Note: the PDK is modified. The flow below ran on IHP SG13G2 with a modified .lib file, in which the cells' delays, pin capacitances and power were randomly rescaled. The results are therefore not those of the original IHP SG13G2. The other PDK files (.lef, .gds, wire RC) are unchanged.

==> src/rtl/uart_cmd_pkg.sv <==
// Shared types and constants for the UART command front end.
package uart_cmd_pkg;

  typedef logic [2:0] state_t;

  localparam state_t ST_IDLE = 3'd0;
  localparam state_t ST_CMD  = 3'd1;
  localparam state_t ST_ADDR = 3'd2;
  localparam state_t ST_DATA = 3'd3;
  localparam state_t ST_CSUM = 3'd4;
  localparam state_t ST_HOLD = 3'd5;

  localparam logic [7:0] SYNC_DEFAULT = 8'hA5;
  localparam logic [7:0] ERR_MAX      = 8'hFF;

  // Number of bytes collected in the field owned by a given state.
  function automatic logic [2:0] field_bytes(input state_t st, input int unsigned cmd_b,
                                             input int unsigned addr_b, input int unsigned data_b);
    case (st)
      ST_CMD:  return 3'(cmd_b);
      ST_ADDR: return 3'(addr_b);
      ST_DATA: return 3'(data_b);
      ST_CSUM: return 3'd1;
      default: return 3'd1;
    endcase
  endfunction

endpackage

==> src/rtl/uart_cmd_frontend_timeout.sv <==
// Inter-byte timer: counts enabled cycles without clear, pulses expire on the
// TIMEOUT_CYCLES-th idle cycle. TIMEOUT_CYCLES==0 disables expiry.
module uart_cmd_timeout #(
  parameter int unsigned TIMEOUT_CYCLES = 5_000_000
) (
  input  logic clk,
  input  logic reset,
  input  logic enable,
  input  logic clear,
  output logic expire
);

  localparam int unsigned W = (TIMEOUT_CYCLES > 2) ? $clog2(TIMEOUT_CYCLES) : 1;
  localparam logic [W-1:0] LAST = (TIMEOUT_CYCLES == 0) ? '0 : W'(TIMEOUT_CYCLES - 1);

  logic [W-1:0] cnt_q, cnt_d;

  always_comb begin
    expire = (TIMEOUT_CYCLES != 0) && enable && !clear && (cnt_q == LAST);
    cnt_d  = (!enable || clear || expire) ? '0 : cnt_q + W'(1);
  end

  always_ff @(posedge clk) begin
    if (reset) cnt_q <= '0;
    else       cnt_q <= cnt_d;
  end

endmodule

==> src/rtl/uart_cmd_frontend.sv <==
// SYNC-hunting framer: assembles CMD/ADDR/DATA fields into a valid/ready frame.
// Optional checksum byte after DATA is enabled with UART_CMD_CHECKSUM_EN.
//   state | meaning
//   IDLE  | hunting for SYNC_BYTE
//   CMD   | shifting in command bytes
//   ADDR  | shifting in address bytes
//   DATA  | shifting in data bytes
//   CSUM  | expecting XOR of all field bytes
//   HOLD  | frame presented, waiting for frame_ready
module uart_cmd_frontend
  import uart_cmd_pkg::*;
#(
  parameter int unsigned CMD_BYTES      = 1,
  parameter int unsigned ADDR_BYTES     = 4,
  parameter int unsigned DATA_BYTES     = 4,
  parameter logic [7:0]  SYNC_BYTE      = SYNC_DEFAULT,
  parameter int unsigned TIMEOUT_CYCLES = 5_000_000
) (
  input  logic                    clk,
  input  logic                    reset,
  input  logic [7:0]              rx_data,
  input  logic                    rx_valid,
  output logic [8*CMD_BYTES-1:0]  cmd_out,
  output logic [8*ADDR_BYTES-1:0] addr_out,
  output logic [8*DATA_BYTES-1:0] data_out,
  output logic                    frame_valid,
  input  logic                    frame_ready,
  output logic                    busy,
  output logic                    overrun,
  output logic [7:0]              err_count
);

  localparam int unsigned CW = 8*CMD_BYTES;
  localparam int unsigned AW = 8*ADDR_BYTES;
  localparam int unsigned DW = 8*DATA_BYTES;

  state_t         state_q, state_d;
  logic [1:0]     byte_cnt_q, byte_cnt_d;
  logic [CW-1:0]  cmd_sh_q, cmd_sh_d, cmd_out_q, cmd_out_d;
  logic [AW-1:0]  addr_sh_q, addr_sh_d, addr_out_q, addr_out_d;
  logic [DW-1:0]  data_sh_q, data_sh_d, data_out_q, data_out_d;
  logic           overrun_q, overrun_d;
  logic [7:0]     err_count_q, err_count_d;
`ifdef UART_CMD_CHECKSUM_EN
  logic [7:0]     csum_q, csum_d;
`endif
  logic           err_inc;
  logic           tmo_en, tmo_expire;
  logic [2:0]     n_bytes;
  logic           last_byte;

  assign tmo_en = (state_q == ST_CMD) || (state_q == ST_ADDR) ||
                  (state_q == ST_DATA) || (state_q == ST_CSUM);

  uart_cmd_timeout #(.TIMEOUT_CYCLES(TIMEOUT_CYCLES)) u_timeout (
    .clk    (clk),
    .reset  (reset),
    .enable (tmo_en),
    .clear  (rx_valid),
    .expire (tmo_expire)
  );

  always_comb begin
    n_bytes   = field_bytes(state_q, CMD_BYTES, ADDR_BYTES, DATA_BYTES);
    last_byte = ({1'b0, byte_cnt_q} == (n_bytes - 3'd1));
  end

  always_comb begin
    state_d    = state_q;
    byte_cnt_d = byte_cnt_q;
    cmd_sh_d   = cmd_sh_q;
    addr_sh_d  = addr_sh_q;
    data_sh_d  = data_sh_q;
    cmd_out_d  = cmd_out_q;
    addr_out_d = addr_out_q;
    data_out_d = data_out_q;
    overrun_d  = 1'b0;
    err_inc    = 1'b0;
`ifdef UART_CMD_CHECKSUM_EN
    csum_d     = csum_q;
`endif

    case (state_q)
      ST_IDLE: begin
        if (rx_valid && (rx_data == SYNC_BYTE)) begin
          state_d    = ST_CMD;
          byte_cnt_d = '0;
`ifdef UART_CMD_CHECKSUM_EN
          csum_d     = '0;
`endif
        end
      end

      ST_CMD, ST_ADDR, ST_DATA: begin
        if (tmo_expire) begin
          state_d    = ST_IDLE;
          byte_cnt_d = '0;
          err_inc    = 1'b1;
        end else if (rx_valid) begin
`ifdef UART_CMD_CHECKSUM_EN
          csum_d = csum_q ^ rx_data;
`endif
          // Truncating the concatenation shifts the new byte in at the LSB end.
          if (state_q == ST_CMD)  cmd_sh_d  = CW'({cmd_sh_q, rx_data});
          if (state_q == ST_ADDR) addr_sh_d = AW'({addr_sh_q, rx_data});
          if (state_q == ST_DATA) data_sh_d = DW'({data_sh_q, rx_data});
          if (last_byte) begin
            byte_cnt_d = '0;
            if (state_q == ST_CMD)       state_d = ST_ADDR;
            else if (state_q == ST_ADDR) state_d = ST_DATA;
            else begin
`ifdef UART_CMD_CHECKSUM_EN
              state_d    = ST_CSUM;
`else
              state_d    = ST_HOLD;
              cmd_out_d  = cmd_sh_q;
              addr_out_d = addr_sh_q;
              data_out_d = data_sh_d;
`endif
            end
          end else begin
            byte_cnt_d = byte_cnt_q + 2'd1;
          end
        end
      end

`ifdef UART_CMD_CHECKSUM_EN
      ST_CSUM: begin
        if (tmo_expire) begin
          state_d = ST_IDLE;
          err_inc = 1'b1;
        end else if (rx_valid) begin
          if (rx_data == csum_q) begin
            state_d    = ST_HOLD;
            cmd_out_d  = cmd_sh_q;
            addr_out_d = addr_sh_q;
            data_out_d = data_sh_q;
          end else begin
            state_d = ST_IDLE;
            err_inc = 1'b1;
          end
        end
      end
`endif

      ST_HOLD: begin
        if (rx_valid) begin
          overrun_d = 1'b1;
          err_inc   = 1'b1;
        end
        if (frame_ready) state_d = ST_IDLE;
      end

      default: state_d = ST_IDLE;
    endcase

    err_count_d = (err_inc && (err_count_q != ERR_MAX)) ? err_count_q + 8'd1 : err_count_q;
  end

  always_ff @(posedge clk) begin
    if (reset) begin
      state_q     <= ST_IDLE;
      byte_cnt_q  <= '0;
      cmd_sh_q    <= '0;
      addr_sh_q   <= '0;
      data_sh_q   <= '0;
      cmd_out_q   <= '0;
      addr_out_q  <= '0;
      data_out_q  <= '0;
      overrun_q   <= 1'b0;
      err_count_q <= '0;
`ifdef UART_CMD_CHECKSUM_EN
      csum_q      <= '0;
`endif
    end else begin
      state_q     <= state_d;
      byte_cnt_q  <= byte_cnt_d;
      cmd_sh_q    <= cmd_sh_d;
      addr_sh_q   <= addr_sh_d;
      data_sh_q   <= data_sh_d;
      cmd_out_q   <= cmd_out_d;
      addr_out_q  <= addr_out_d;
      data_out_q  <= data_out_d;
      overrun_q   <= overrun_d;
      err_count_q <= err_count_d;
`ifdef UART_CMD_CHECKSUM_EN
      csum_q      <= csum_d;
`endif
    end
  end

  assign cmd_out     = cmd_out_q;
  assign addr_out    = addr_out_q;
  assign data_out    = data_out_q;
  assign frame_valid = (state_q == ST_HOLD);
  assign busy        = (state_q != ST_IDLE);
  assign overrun     = overrun_q;
  assign err_count   = err_count_q;

endmodule

==> config.mk <==
export PLATFORM = ihp-sg13g2
export DESIGN_NAME = uart_cmd_frontend
export DESIGN_NICKNAME = d
export VERILOG_FILES = /design/src/rtl/uart_cmd_pkg.sv /design/src/rtl/uart_cmd_frontend_timeout.sv /design/src/rtl/uart_cmd_frontend.sv
export SDC_FILE = /design/constraint.sdc
export NUM_CORES = 1
export LEC_CHECK = 0
export BUFFER_PORTS_ARGS = -buffer_cell sg13g2_buf_4
export CAP_MARGIN = 20
export CORE_MARGIN = 25
export CORE_UTILIZATION = 58
export CTS_BUF_LIST = sg13g2_buf_8 sg13g2_buf_16
export CTS_CLUSTER_DIAMETER = 150
export DETAILED_ROUTE_END_ITERATION = 10
export GPL_TIMING_DRIVEN = 0
export HOLD_SLACK_MARGIN = 0.12
export LIB_FILES = /design/modified/sg13g2_stdcell_typ_1p20V_25C.lib
export PLACE_DENSITY = 0.94
export SKIP_CTS_REPAIR_TIMING = 1
export SLEW_MARGIN = 40
export SYNTH_ARGS = -nofsm -noshare
export SYNTH_HDL_FRONTEND = slang
export SYNTH_SLANG_ARGS = --single-unit
==> constraint.sdc <==
create_clock -name clk -period 1.79 [get_ports clk]
set_input_delay 0.2685 -clock clk [delete_from_list [all_inputs] [get_ports clk]]
set_output_delay 0.2685 -clock clk [all_outputs]
set_load 0.02 [all_outputs]
==> ihp-sg13g2_excerpts/config.mk <==
# Some lines of ihp-sg13g2/config.mk
# A value set with ?= is a default, which the design's own settings replace.
export DONT_USE_CELLS += \
sg13g2_lgcp_1 \
sg13g2_sighold \
sg13g2_slgcp_1 \
sg13g2_dfrbp_2
export IO_PLACER_V ?= Metal2
export IO_PLACER_H ?= Metal3
export CORE_MARGIN ?= 17.5
export PLACE_DENSITY ?= 0.65
export MIN_ROUTING_LAYER    ?= Metal2
export MAX_ROUTING_LAYER    ?= Metal5
==> ihp-sg13g2_excerpts/tech.lef <==
# Some lines of ihp-sg13g2/lef/sg13g2_tech.lef
LAYER Metal2
  TYPE ROUTING ;
  DIRECTION VERTICAL ;
  PITCH 0.48 ;
  WIDTH 0.20 ;
END Metal2
LAYER Metal3
  TYPE ROUTING ;
  DIRECTION HORIZONTAL ;
  PITCH 0.42 ;
  WIDTH 0.20 ;
END Metal3
LAYER Metal4
  TYPE ROUTING ;
  DIRECTION VERTICAL ;
  PITCH 0.48 ;
  WIDTH 0.20 ;
END Metal4
LAYER Metal5
  TYPE ROUTING ;
  DIRECTION HORIZONTAL ;
  PITCH 0.42 ;
  WIDTH 0.20 ;
END Metal5
# Some lines of ihp-sg13g2/lef/sg13g2_stdcell.lef
SITE CoreSite
  CLASS CORE ;
  SIZE 0.48 BY 3.78 ;
END CoreSite
==> ihp-sg13g2_excerpts/setRC.tcl <==
# Some lines of ihp-sg13g2/setRC.tcl
# Resistance in kohm and capacitance in pF, per um of wire. Final timing uses extracted values instead.
set_layer_rc -layer Metal2 -resistance 2.53519E-03 -capacitance 1.69121E-04
set_layer_rc -layer Metal3 -resistance 1.54329E-03 -capacitance 1.82832E-04
set_layer_rc -layer Metal4 -resistance 6.31424E-04 -capacitance 1.66454E-04
set_layer_rc -layer Metal5 -resistance 6.84051E-04 -capacitance 8.57431E-05
set_wire_rc -signal -resistance 2.07259E-03 -capacitance 1.73072E-04
set_wire_rc -clock -resistance 2.48603E-03 -capacitance 1.44812E-04
==> ihp-sg13g2_excerpts/modified/cells.lib <==
/* modified .lib: these are not the original PDK's values */
/* Excerpt of the modified library that the flow read. Cells: for some kinds of gate, the type with
   the most total area after synthesis. Some cells of the worst setup path after layout are
   included. Some of that path's arcs have their delay table, with only the index points near the
   path's slews and loads. Where several tables fit an arc's edges, the slowest sets its delay;
   tables that set no delay on this path are left out. The other tables are samples, cut to their
   first index points. Everything else is left out. */
/* /design/modified/sg13g2_stdcell_typ_1p20V_25C.lib (modified) */
library (sg13g2_stdcell_typ_1p20V_25C) {
  delay_model : table_lookup;
  capacitive_load_unit (1,pf);
  leakage_power_unit : "1pW";
  time_unit : "1ns";
  voltage_unit : "1V";
  nom_voltage : 1.2;
  power_lut_template (POWER_7x7ds1) {
    variable_1 : input_transition_time;
    variable_2 : total_output_net_capacitance;
  }
  lu_table_template (TIMING_DELAY_7x7ds1) {
    variable_1 : input_net_transition;
    variable_2 : total_output_net_capacitance;
  }
  power_lut_template (passive_POWER_7x1ds1) {
    variable_1 : input_transition_time;
  }
  cell (sg13g2_a21o_1) {
    area : 12.7008;
    pin (X) {
      direction : "output";
      function : "((A1*A2)+B1)";
      timing () {
        related_pin : "A2";
        timing_sense : positive_unate;
        timing_type : combinational;
        when : "!B1";
        cell_fall (TIMING_DELAY_7x7ds1) {
          index_1 ("0.0186, 0.0966, 0.174");
          index_2 ("0.001, 0.0234");
          values ( \
            "0.124686, 0.204641", \
            "0.163437, 0.244208", \
            "0.190406, 0.272883" \
          );
        }
      }
    }
    pin (A1) {
      direction : "input";
      capacitance : 0.00252735;
    }
    pin (A2) {
      direction : "input";
      capacitance : 0.00261083;
    }
    pin (B1) {
      direction : "input";
      capacitance : 0.00244742;
    }
  }
  cell (sg13g2_a21oi_1) {
    area : 9.072;
    cell_leakage_power : 91.5816;
    pin (Y) {
      direction : "output";
      function : "!((A1*A2)+B1)";
      internal_power () {
        related_pin : "B1";
        rise_power (POWER_7x7ds1) {
          index_1 ("0.0186, 0.0966");
          index_2 ("0.001, 0.0234");
          values ( \
            "0.00224888, 0.00269757", \
            "0.00218927, 0.00244801" \
          );
        }
      }
    }
    pin (A1) {
      direction : "input";
      capacitance : 0.00280295;
    }
    pin (A2) {
      direction : "input";
      capacitance : 0.00283603;
    }
    pin (B1) {
      direction : "input";
      capacitance : 0.00267681;
    }
  }
  cell (sg13g2_and3_1) {
    area : 12.7008;
    cell_leakage_power : 93.8637;
    pin (X) {
      direction : "output";
      function : "(A*B*C)";
      timing () {
        related_pin : "A";
        timing_sense : positive_unate;
        timing_type : combinational;
        cell_rise (TIMING_DELAY_7x7ds1) {
          index_1 ("0.0186, 0.0966");
          index_2 ("0.001, 0.0234");
          values ( \
            "0.103385, 0.190334", \
            "0.139955, 0.227491" \
          );
        }
      }
    }
    pin (A) {
      direction : "input";
      capacitance : 0.00301751;
    }
    pin (B) {
      direction : "input";
      capacitance : 0.00299215;
    }
    pin (C) {
      direction : "input";
      capacitance : 0.00300175;
    }
  }
  cell (sg13g2_buf_1) {
    area : 7.2576;
    cell_leakage_power : 153.341;
    pin (X) {
      direction : "output";
      function : "A";
    }
    pin (A) {
      direction : "input";
      capacitance : 0.00196915;
    }
  }
  cell (sg13g2_buf_4) {
    area : 14.5152;
    pin (X) {
      direction : "output";
      function : "A";
      timing () {
        related_pin : "A";
        timing_sense : positive_unate;
        timing_type : combinational;
        cell_fall (TIMING_DELAY_7x7ds1) {
          index_1 ("0.0186, 0.0966, 0.174");
          index_2 ("0.001, 0.0936");
          values ( \
            "0.0674402, 0.136778", \
            "0.107833, 0.178259", \
            "0.134487, 0.207167" \
          );
        }
      }
    }
    pin (A) {
      direction : "input";
      capacitance : 0.00322087;
    }
  }
  cell (sg13g2_dfrbpq_1) {
    area : 48.9888;
    cell_leakage_power : 352.256;
    pin (Q) {
      direction : "output";
      function : "IQ";
      timing () {
        related_pin : "CLK";
        timing_sense : non_unate;
        timing_type : rising_edge;
        cell_rise (TIMING_DELAY_7x7ds1) {
          index_1 ("0.0186, 0.0966");
          index_2 ("0.001, 0.0234");
          values ( \
            "0.134428, 0.190538", \
            "0.166739, 0.223344" \
          );
        }
      }
    }
    pin (CLK) {
      direction : "input";
      capacitance : 0.00243732;
      internal_power () {
        rise_power (passive_POWER_7x1ds1) {
          index_1 ("0.0186, 0.0966, 0.174");
          values ( \
            "0.0100526, 0.00970106, 0.00972508" \
          );
        }
      }
    }
    pin (D) {
      direction : "input";
      capacitance : 0.00124927;
    }
    pin (RESET_B) {
      direction : "input";
      capacitance : 0.00447626;
    }
    ff (IQ,IQN) {
      clear : "RESET_B'";
      clocked_on : "CLK";
      next_state : "D";
    }
  }
  cell (sg13g2_inv_1) {
    area : 5.4432;
    cell_leakage_power : 78.124;
    pin (Y) {
      direction : "output";
      function : "!(A)";
      timing () {
        related_pin : "A";
        timing_sense : negative_unate;
        timing_type : combinational;
        cell_rise (TIMING_DELAY_7x7ds1) {
          index_1 ("0.0186, 0.0966");
          index_2 ("0.001, 0.0234, 0.039");
          values ( \
            "0.0246776, 0.101876, 0.153764", \
            "0.0478001, 0.152855, 0.20681" \
          );
        }
      }
    }
    pin (A) {
      direction : "input";
      capacitance : 0.00283878;
    }
  }
  cell (sg13g2_mux2_1) {
    area : 18.144;
    cell_leakage_power : 160.12;
    pin (X) {
      direction : "output";
      function : "(!S*A0)+(S*A1)";
      timing () {
        related_pin : "A0";
        timing_sense : positive_unate;
        timing_type : combinational;
        cell_rise (TIMING_DELAY_7x7ds1) {
          index_1 ("0.0186, 0.0966, 0.174");
          index_2 ("0.001, 0.0234, 0.039");
          values ( \
            "0.074652, 0.141382, 0.183326", \
            "0.108209, 0.175254, 0.217289", \
            "0.131045, 0.198933, 0.241104" \
          );
        }
      }
    }
    pin (A0) {
      direction : "input";
      capacitance : 0.00250249;
    }
    pin (A1) {
      direction : "input";
      capacitance : 0.00259615;
    }
    pin (S) {
      direction : "input";
      capacitance : 0.00454528;
    }
  }
  cell (sg13g2_nand2_1) {
    area : 7.2576;
    cell_leakage_power : 86.1203;
    pin (Y) {
      direction : "output";
      function : "!(A*B)";
      internal_power () {
        related_pin : "B";
        rise_power (POWER_7x7ds1) {
          index_1 ("0.0186, 0.0966, 0.174");
          index_2 ("0.001, 0.0234, 0.039");
          values ( \
            "0.00212915, 0.00229019, 0.00226325", \
            "0.00196264, 0.0021416, 0.00214727", \
            "0.00208962, 0.00207429, 0.00211479" \
          );
        }
      }
    }
    pin (A) {
      direction : "input";
      capacitance : 0.00331882;
    }
    pin (B) {
      direction : "input";
      capacitance : 0.00342484;
    }
  }
  cell (sg13g2_nand4_1) {
    area : 10.8864;
    pin (Y) {
      direction : "output";
      function : "!(A*B*C*D)";
      timing () {
        related_pin : "D";
        timing_sense : negative_unate;
        timing_type : combinational;
        cell_fall (TIMING_DELAY_7x7ds1) {
          index_1 ("0.174, 0.3294, 0.6408");
          index_2 ("0.001, 0.0234");
          values ( \
            "0.165715, 0.410601", \
            "0.199762, 0.46376", \
            "0.245801, 0.553314" \
          );
        }
      }
    }
    pin (A) {
      direction : "input";
      capacitance : 0.00330168;
    }
    pin (B) {
      direction : "input";
      capacitance : 0.00346189;
    }
    pin (C) {
      direction : "input";
      capacitance : 0.00348343;
    }
    pin (D) {
      direction : "input";
      capacitance : 0.00344924;
    }
  }
  cell (sg13g2_nor2_2) {
    area : 10.8864;
    cell_leakage_power : 174.154;
    pin (Y) {
      direction : "output";
      function : "!(A+B)";
    }
    pin (A) {
      direction : "input";
      capacitance : 0.00574529;
    }
    pin (B) {
      direction : "input";
      capacitance : 0.00554828;
    }
  }
  cell (sg13g2_nor4_2) {
    area : 21.7728;
    pin (Y) {
      direction : "output";
      function : "!(A+B+C+D)";
      timing () {
        related_pin : "B";
        timing_sense : negative_unate;
        timing_type : combinational;
        cell_rise (TIMING_DELAY_7x7ds1) {
          index_1 ("0.0186, 0.0966, 0.174");
          index_2 ("0.001, 0.0468, 0.078");
          values ( \
            "0.144707, 0.518444, 0.769383", \
            "0.17921, 0.554755, 0.806196", \
            "0.201666, 0.583633, 0.835606" \
          );
        }
      }
    }
    pin (A) {
      direction : "input";
      capacitance : 0.00570129;
    }
    pin (B) {
      direction : "input";
      capacitance : 0.00565999;
    }
    pin (C) {
      direction : "input";
      capacitance : 0.00561534;
    }
    pin (D) {
      direction : "input";
      capacitance : 0.00547863;
    }
  }
  cell (sg13g2_o21ai_1) {
    area : 9.072;
    cell_leakage_power : 108.91;
    pin (Y) {
      direction : "output";
      function : "!((A1+A2)*B1)";
      timing () {
        related_pin : "A1";
        timing_sense : negative_unate;
        timing_type : combinational;
        cell_rise (TIMING_DELAY_7x7ds1) {
          index_1 ("0.0186, 0.0966");
          index_2 ("0.001, 0.0234");
          values ( \
            "0.0855571, 0.286243", \
            "0.122046, 0.327721" \
          );
        }
      }
    }
    pin (A1) {
      direction : "input";
      capacitance : 0.00387728;
    }
    pin (A2) {
      direction : "input";
      capacitance : 0.00384169;
    }
    pin (B1) {
      direction : "input";
      capacitance : 0.00369107;
    }
  }
  cell (sg13g2_or3_1) {
    area : 12.7008;
    cell_leakage_power : 78.0307;
    pin (X) {
      direction : "output";
      function : "(A+B+C)";
      timing () {
        related_pin : "A";
        timing_sense : positive_unate;
        timing_type : combinational;
        cell_rise (TIMING_DELAY_7x7ds1) {
          index_1 ("0.0186, 0.0966, 0.174");
          index_2 ("0.001, 0.0234, 0.039");
          values ( \
            "0.0819866, 0.16789, 0.223402", \
            "0.133911, 0.220316, 0.275777", \
            "0.169214, 0.257005, 0.312417" \
          );
        }
      }
    }
    pin (A) {
      direction : "input";
      capacitance : 0.002698;
    }
    pin (B) {
      direction : "input";
      capacitance : 0.00262874;
    }
    pin (C) {
      direction : "input";
      capacitance : 0.0024992;
    }
  }
  cell (sg13g2_tiehi) {
    area : 7.2576;
    cell_leakage_power : 44.7109;
    pin (L_HI) {
      direction : "output";
      function : "1";
    }
  }
  cell (sg13g2_xor2_1) {
    area : 14.5152;
    cell_leakage_power : 258.744;
    pin (X) {
      direction : "output";
      function : "(A^B)";
      timing () {
        related_pin : "A";
        timing_sense : non_unate;
        timing_type : combinational;
        cell_rise (TIMING_DELAY_7x7ds1) {
          index_1 ("0.0186, 0.0966");
          index_2 ("0.001, 0.0234");
          values ( \
            "0.0522663, 0.169694", \
            "0.0777322, 0.199153" \
          );
        }
      }
    }
    pin (A) {
      direction : "input";
      capacitance : 0.00620489;
    }
    pin (B) {
      direction : "input";
      capacitance : 0.00554646;
    }
  }
}
# results with the modified .lib
The excerpt's cells in the synthesized netlist:

Instances and area
* dfrbpq_1: count 173, area 8475.1 µm²
* nand2_1: count 290, area 2104.7 µm²
* a21oi_1: count 146, area 1324.5 µm²
* buf_1: count 40, area 290.3 µm²
* xor2_1: count 17, area 246.8 µm²
* nor2_2: count 21, area 228.6 µm²
* buf_4: count 10, area 145.2 µm²
* nand4_1: count 11, area 119.8 µm²
* mux2_1: count 6, area 108.9 µm²
* and3_1: count 7, area 88.9 µm²
* nor4_2: count 3, area 65.3 µm²
* o21ai_1: count 6, area 54.4 µm²
* inv_1: count 8, area 43.5 µm²
* a21o_1: count 2, area 25.4 µm²
* or3_1: count 2, area 25.4 µm²
* tiehi: count 1, area 7.3 µm²
* types not in the excerpt (19): count 109, area 1248.2 µm²
* all cells: count 852, area 14602.1 µm²

Worst setup path after layout, arc by arc:

With extracted wires. A load is pins plus wire; the timer also models wire resistance, so a delay can differ from the table's value at that load.

* kind: register to register
* clock arrival at the launching flip-flop: 0.3837 ns

Arc by arc
* dfrbpq_1: pins CLK->Q, edges rise->rise, wire delay to the input 0.0000 ns, slew at the input 0.0307 ns, load capacitance 0.0081 pF, cell delay 0.1571 ns
* buf_8: pins A->X, edges rise->rise, wire delay to the input 0.0001 ns, slew at the input 0.0367 ns, load capacitance 0.0294 pF, cell delay 0.0818 ns
* nand4_1: pins B->Y, edges rise->fall, wire delay to the input 0.0002 ns, slew at the input 0.0303 ns, load capacitance 0.0043 pF, cell delay 0.1325 ns
* buf_4: pins A->X, edges fall->fall, wire delay to the input 0.0000 ns, slew at the input 0.1220 ns, load capacitance 0.0417 pF, cell delay 0.1475 ns
* nor4_2: pins B->Y, edges fall->rise, wire delay to the input 0.0008 ns, slew at the input 0.0517 ns, load capacitance 0.0073 pF, cell delay 0.2106 ns
* nand4_1: pins D->Y, edges rise->fall, wire delay to the input 0.0001 ns, slew at the input 0.1800 ns, load capacitance 0.0063 pF, cell delay 0.2250 ns
* buf_4: pins A->X, edges fall->fall, wire delay to the input 0.0001 ns, slew at the input 0.1676 ns, load capacitance 0.0124 pF, cell delay 0.1412 ns
* buf_1: pins A->X, edges fall->fall, wire delay to the input 0.0002 ns, slew at the input 0.0327 ns, load capacitance 0.0314 pF, cell delay 0.1422 ns
* a21o_1: pins A2->X, edges fall->fall, wire delay to the input 0.0003 ns, slew at the input 0.1110 ns, load capacitance 0.0041 pF, cell delay 0.1798 ns
* a221oi_1: pins A2->Y, edges fall->rise, wire delay to the input 0.0000 ns, slew at the input 0.0396 ns, load capacitance 0.0024 pF, cell delay 0.1729 ns

* arrival: 1.9762 ns
* required time: 2.0487 ns
* slack: 0.0725 ns

# results with the modified .lib
==> impl_metrics.json <==
{
  "max_stage_delay_ps": 230,
  "ant_nets": 0,
  "core.rowCount": 41,
  "design.core.area_sq_um": 24500,
  "top_layer": "Metal5",
  "critPathLaunch": "u_timeout.cnt_q[0]",
  "die_w_um": 209,
  "synth_top_cell_area_share_pct": 58.0,
  "r2r_slack_ps": 70,
  "period_needed_ps": 1720,
  "vias_per_cell": 5.59,
  "antennaDiodeCount": 0,
  "nNetsFinal": 1243,
  "crit_family": "simple AND/OR/NAND/NOR gates",
  "worstSetupEndpointType": "register",
  "worstMarginPinSlew_ps": 391,
  "synthCells": 852,
  "port-buffer-count": 92,
  "start_kind": "register",
  "switching_share_pct": 17.5,
  "critical_path_depth": 9,
  "fp.dieArea_sq_um": 43500,
  "synthToLayoutAreaGrowth_pct": 32.6,
  "ys_seq_elements": 173,
  "synth_area_leader_cell": "dfrbpq_1",
  "p_leak_uw": 0.438,
  "ys_seq_area_share_pct": 58.0,
  "drive_gt1_share_pct": 18.2,
  "place_area_sq_um": 17600,
  "r2r_start": "u_timeout.cnt_q[0]",
  "slew_headroom_pct": 84.4,
  "drv_fanout": 1,
  "design_area_sq_um": 19400,
  "finalSetupTns_ps": 0,
  "post_synth.cell_area_avg_sq_um": 17.1,
  "failed_checks": "fanout limit",
  "dp_hpwl_mm": 22.6,
  "crit_arrival_ps": 1980,
  "die_y_um": 209,
  "vdd_drop_max_v": 0.00936,
  "metal4_length_mm": 1.83,
  "hold_viol": 0,
  "p_sw_uw": 1460,
  "ys_types": 35,
  "wl_mm": 30.7,
  "clock_skew_ps": 15.3,
  "layout_commonest_cell": "nand2_1",
  "grtUsageTotal_pct": 9.56,
  "path_class": "register to register",
  "antenna_found_initial": 0,
  "clockRootBuffer": "buf_8",
  "r2r_end": "err_count[6]",
  "cts.sinks": 173,
  "grt-ovfl-total": 0,
  "hold_ws_ps": 191,
  "drv_slew": 0,
  "ys.warnings.count": 1,
  "fin_crit_sh_pct": 95.9,
  "firstDrtPassIters": 4,
  "start_util_pct": 59.7,
  "htreeDepth": 5,
  "fmax_mhz": 582,
  "cts_buffer_depth": 3,
  "outcome": "finished with violations",
  "reg2regPathDepth": 9,
  "dr.first_iter.drc_count": 509,
  "synthesis.area_sq_um": 14600,
  "grt_max_degree": 17,
  "metal2Wirelength_mm": 16.0,
  "clk_transition_reported_paths_ps": 30,
  "finalSetupViolations": 0,
  "cp_max_fo": 8,
  "critPathCapture": "err_count[6]",
  "io_pins": 95,
  "p_clk_share_pct": 37.4,
  "wire_per_inst_um": 24.8,
  "power_uw": 8380,
  "crit_required_ps": 2050,
  "slowest_stage": "nand4_1",
  "grt_pass1_vias": 7022,
  "layout_common_cells": "nand2_1 (287), dfrbpq_1 (173), tiehi (173)",
  "grt_pass1_wl_mm": 47.3,
  "seq_power_share_pct": 57.7,
  "cts_tree": "done",
  "pwr-share-comb_pct": 4.9,
  "wl_metal3_mm": 12.9,
  "internal_power_uw": 6910,
  "clock_latency_ps": 390,
  "finalWeightedCongestion": 0.515,
  "taps": 0,
  "worstPathCellList": "buf_8, nand4_1, buf_4, nor4_2, nand4_1, buf_4, buf_1, a21o_1, a221oi_1",
  "vias": 6941,
  "drc": 0,
  "power_per_cell_area_nw_per_um2": 432,
  "worst-path-buf-inv": 4,
  "numCtsBuffers": 49,
  "cap_violations": 0,
  "synthTopCellsByArea": "dfrbpq_1 (58%), nand2_1 (14%), a21oi_1 (9.1%), buf_1 (2.0%), buf_8 (1.9%)",
  "min_path_type": "input pin to register"
}
state kept, by name, indices dropped and copies added (netlist names):
signal / flops
addr_out: 32
byte_cnt_q: 2
u_timeout.cnt_q: 23
cmd_out: 8
data_out: 32
overrun: 1
cmd_sh_q: 8
data_sh_q: 24
err_count: 8
addr_sh_q: 32
state_q: 3
tightest hold or removal path: cells and delay by family:
kind / cells / cell delay, ps
AOI/OAI and AO/OA: 1 / 90
and+or+nand+nor: 1 / 60
buffers and inverters: 2 / 130
power groups by stage:
stage               Combinational, uW  Clock [uW]  Sequential [uW]
finish                            410        3130             4830
global route                      454        3330             4830
CTS                               378        3150             4830
detailed placement                372           0             4870
global placement                  338           0             4870
floorplan                         254           0             4870
area by class of cell:
cell class	count	area [sq um]
Buffer	73	820
Clock buffer	49	1500
Clock inverter	13	70.8
Fill cell	896	5110
Inverter	8	43.5
Multi-Input combinational cell	596	5270
Sequential cell	173	8480
Tie cell	173	1260
Timing Repair Buffer	157	1930
synthesized netlist by cell type:
library cell,n
a21oi_1,146
nand2b_2,1
a21o_1,2
nor4_1,2
nor3_2,3
nor4_2,3
buf_8,12
nand2_2,1
a221oi_1,3
buf_4,10
nor2b_1,9
nand4_1,11
tiehi,1
dfrbpq_1,173
nand2_1,290
or2_1,2
a22oi_1,4
nand3b_1,3
buf_1,40
nor3_1,2
and3_1,7
and2_1,7
nor2_2,21
xor2_1,17
inv_1,8
mux2_1,6
nand2b_1,4
buf_2,12
o21ai_1,6
and4_1,3
or4_1,1
xnor2_1,5
or3_1,2
nand3_1,18
nor2_1,17
layer usage:
| layer | GRT usage, % | vias up |
|---|---|---|
| Metal2 | 24.9 | 3115 |
| Metal5 | 0 | - |
| Metal3 | 14.3 | 285 |
| Metal4 | 0.287 | 3 |
| Metal1 | - | 3538 |
stage by stage:
| stage | util [%] | worst slack [ps] | std cells |
|---|---|---|---|
| 2_1_floorplan | - | 355 | 1024 |
| 3_3_place_gp | 70.2 | 164 | 1116 |
| 3_5_place_dp | 71.8 | -642 | 1169 |
| 4_1_cts | 78.2 | -380 | 1231 |
| 5_1_grt | 79.1 | -15.9 | 1242 |
| 6_report | 79.1 | 72.5 | 1242 |
worst min-delay path by stage:
stage                  startpoint                 end  slack [ps]  depth (start not counted)
finish                frame_ready          state_q[2]         190                          4
global route                reset  u_timeout.cnt_q[4]         200                          3
CTS                    rx_data[7]        data_sh_q[7]          90                          3
detailed placement    cmd_sh_q[2]          cmd_out[2]         280                          2
global placement      cmd_sh_q[2]          cmd_out[2]         280                          2
floorplan           addr_sh_q[31]        addr_out[31]         270                          2
logic make-up (layout without fill, tap and decap cells):
family,Yosys count,after routing,share of synthesized area [%]
buf+inv,82,300,5.96
xor+xnor,22,22,2.19
mux,6,6,0.746
other cells,1,173,0.0497
simple gates,407,407,22.8
flops,173,173,58.0
compound gates,161,161,10.2
Note: power is estimated with default switching activity, not from simulation.
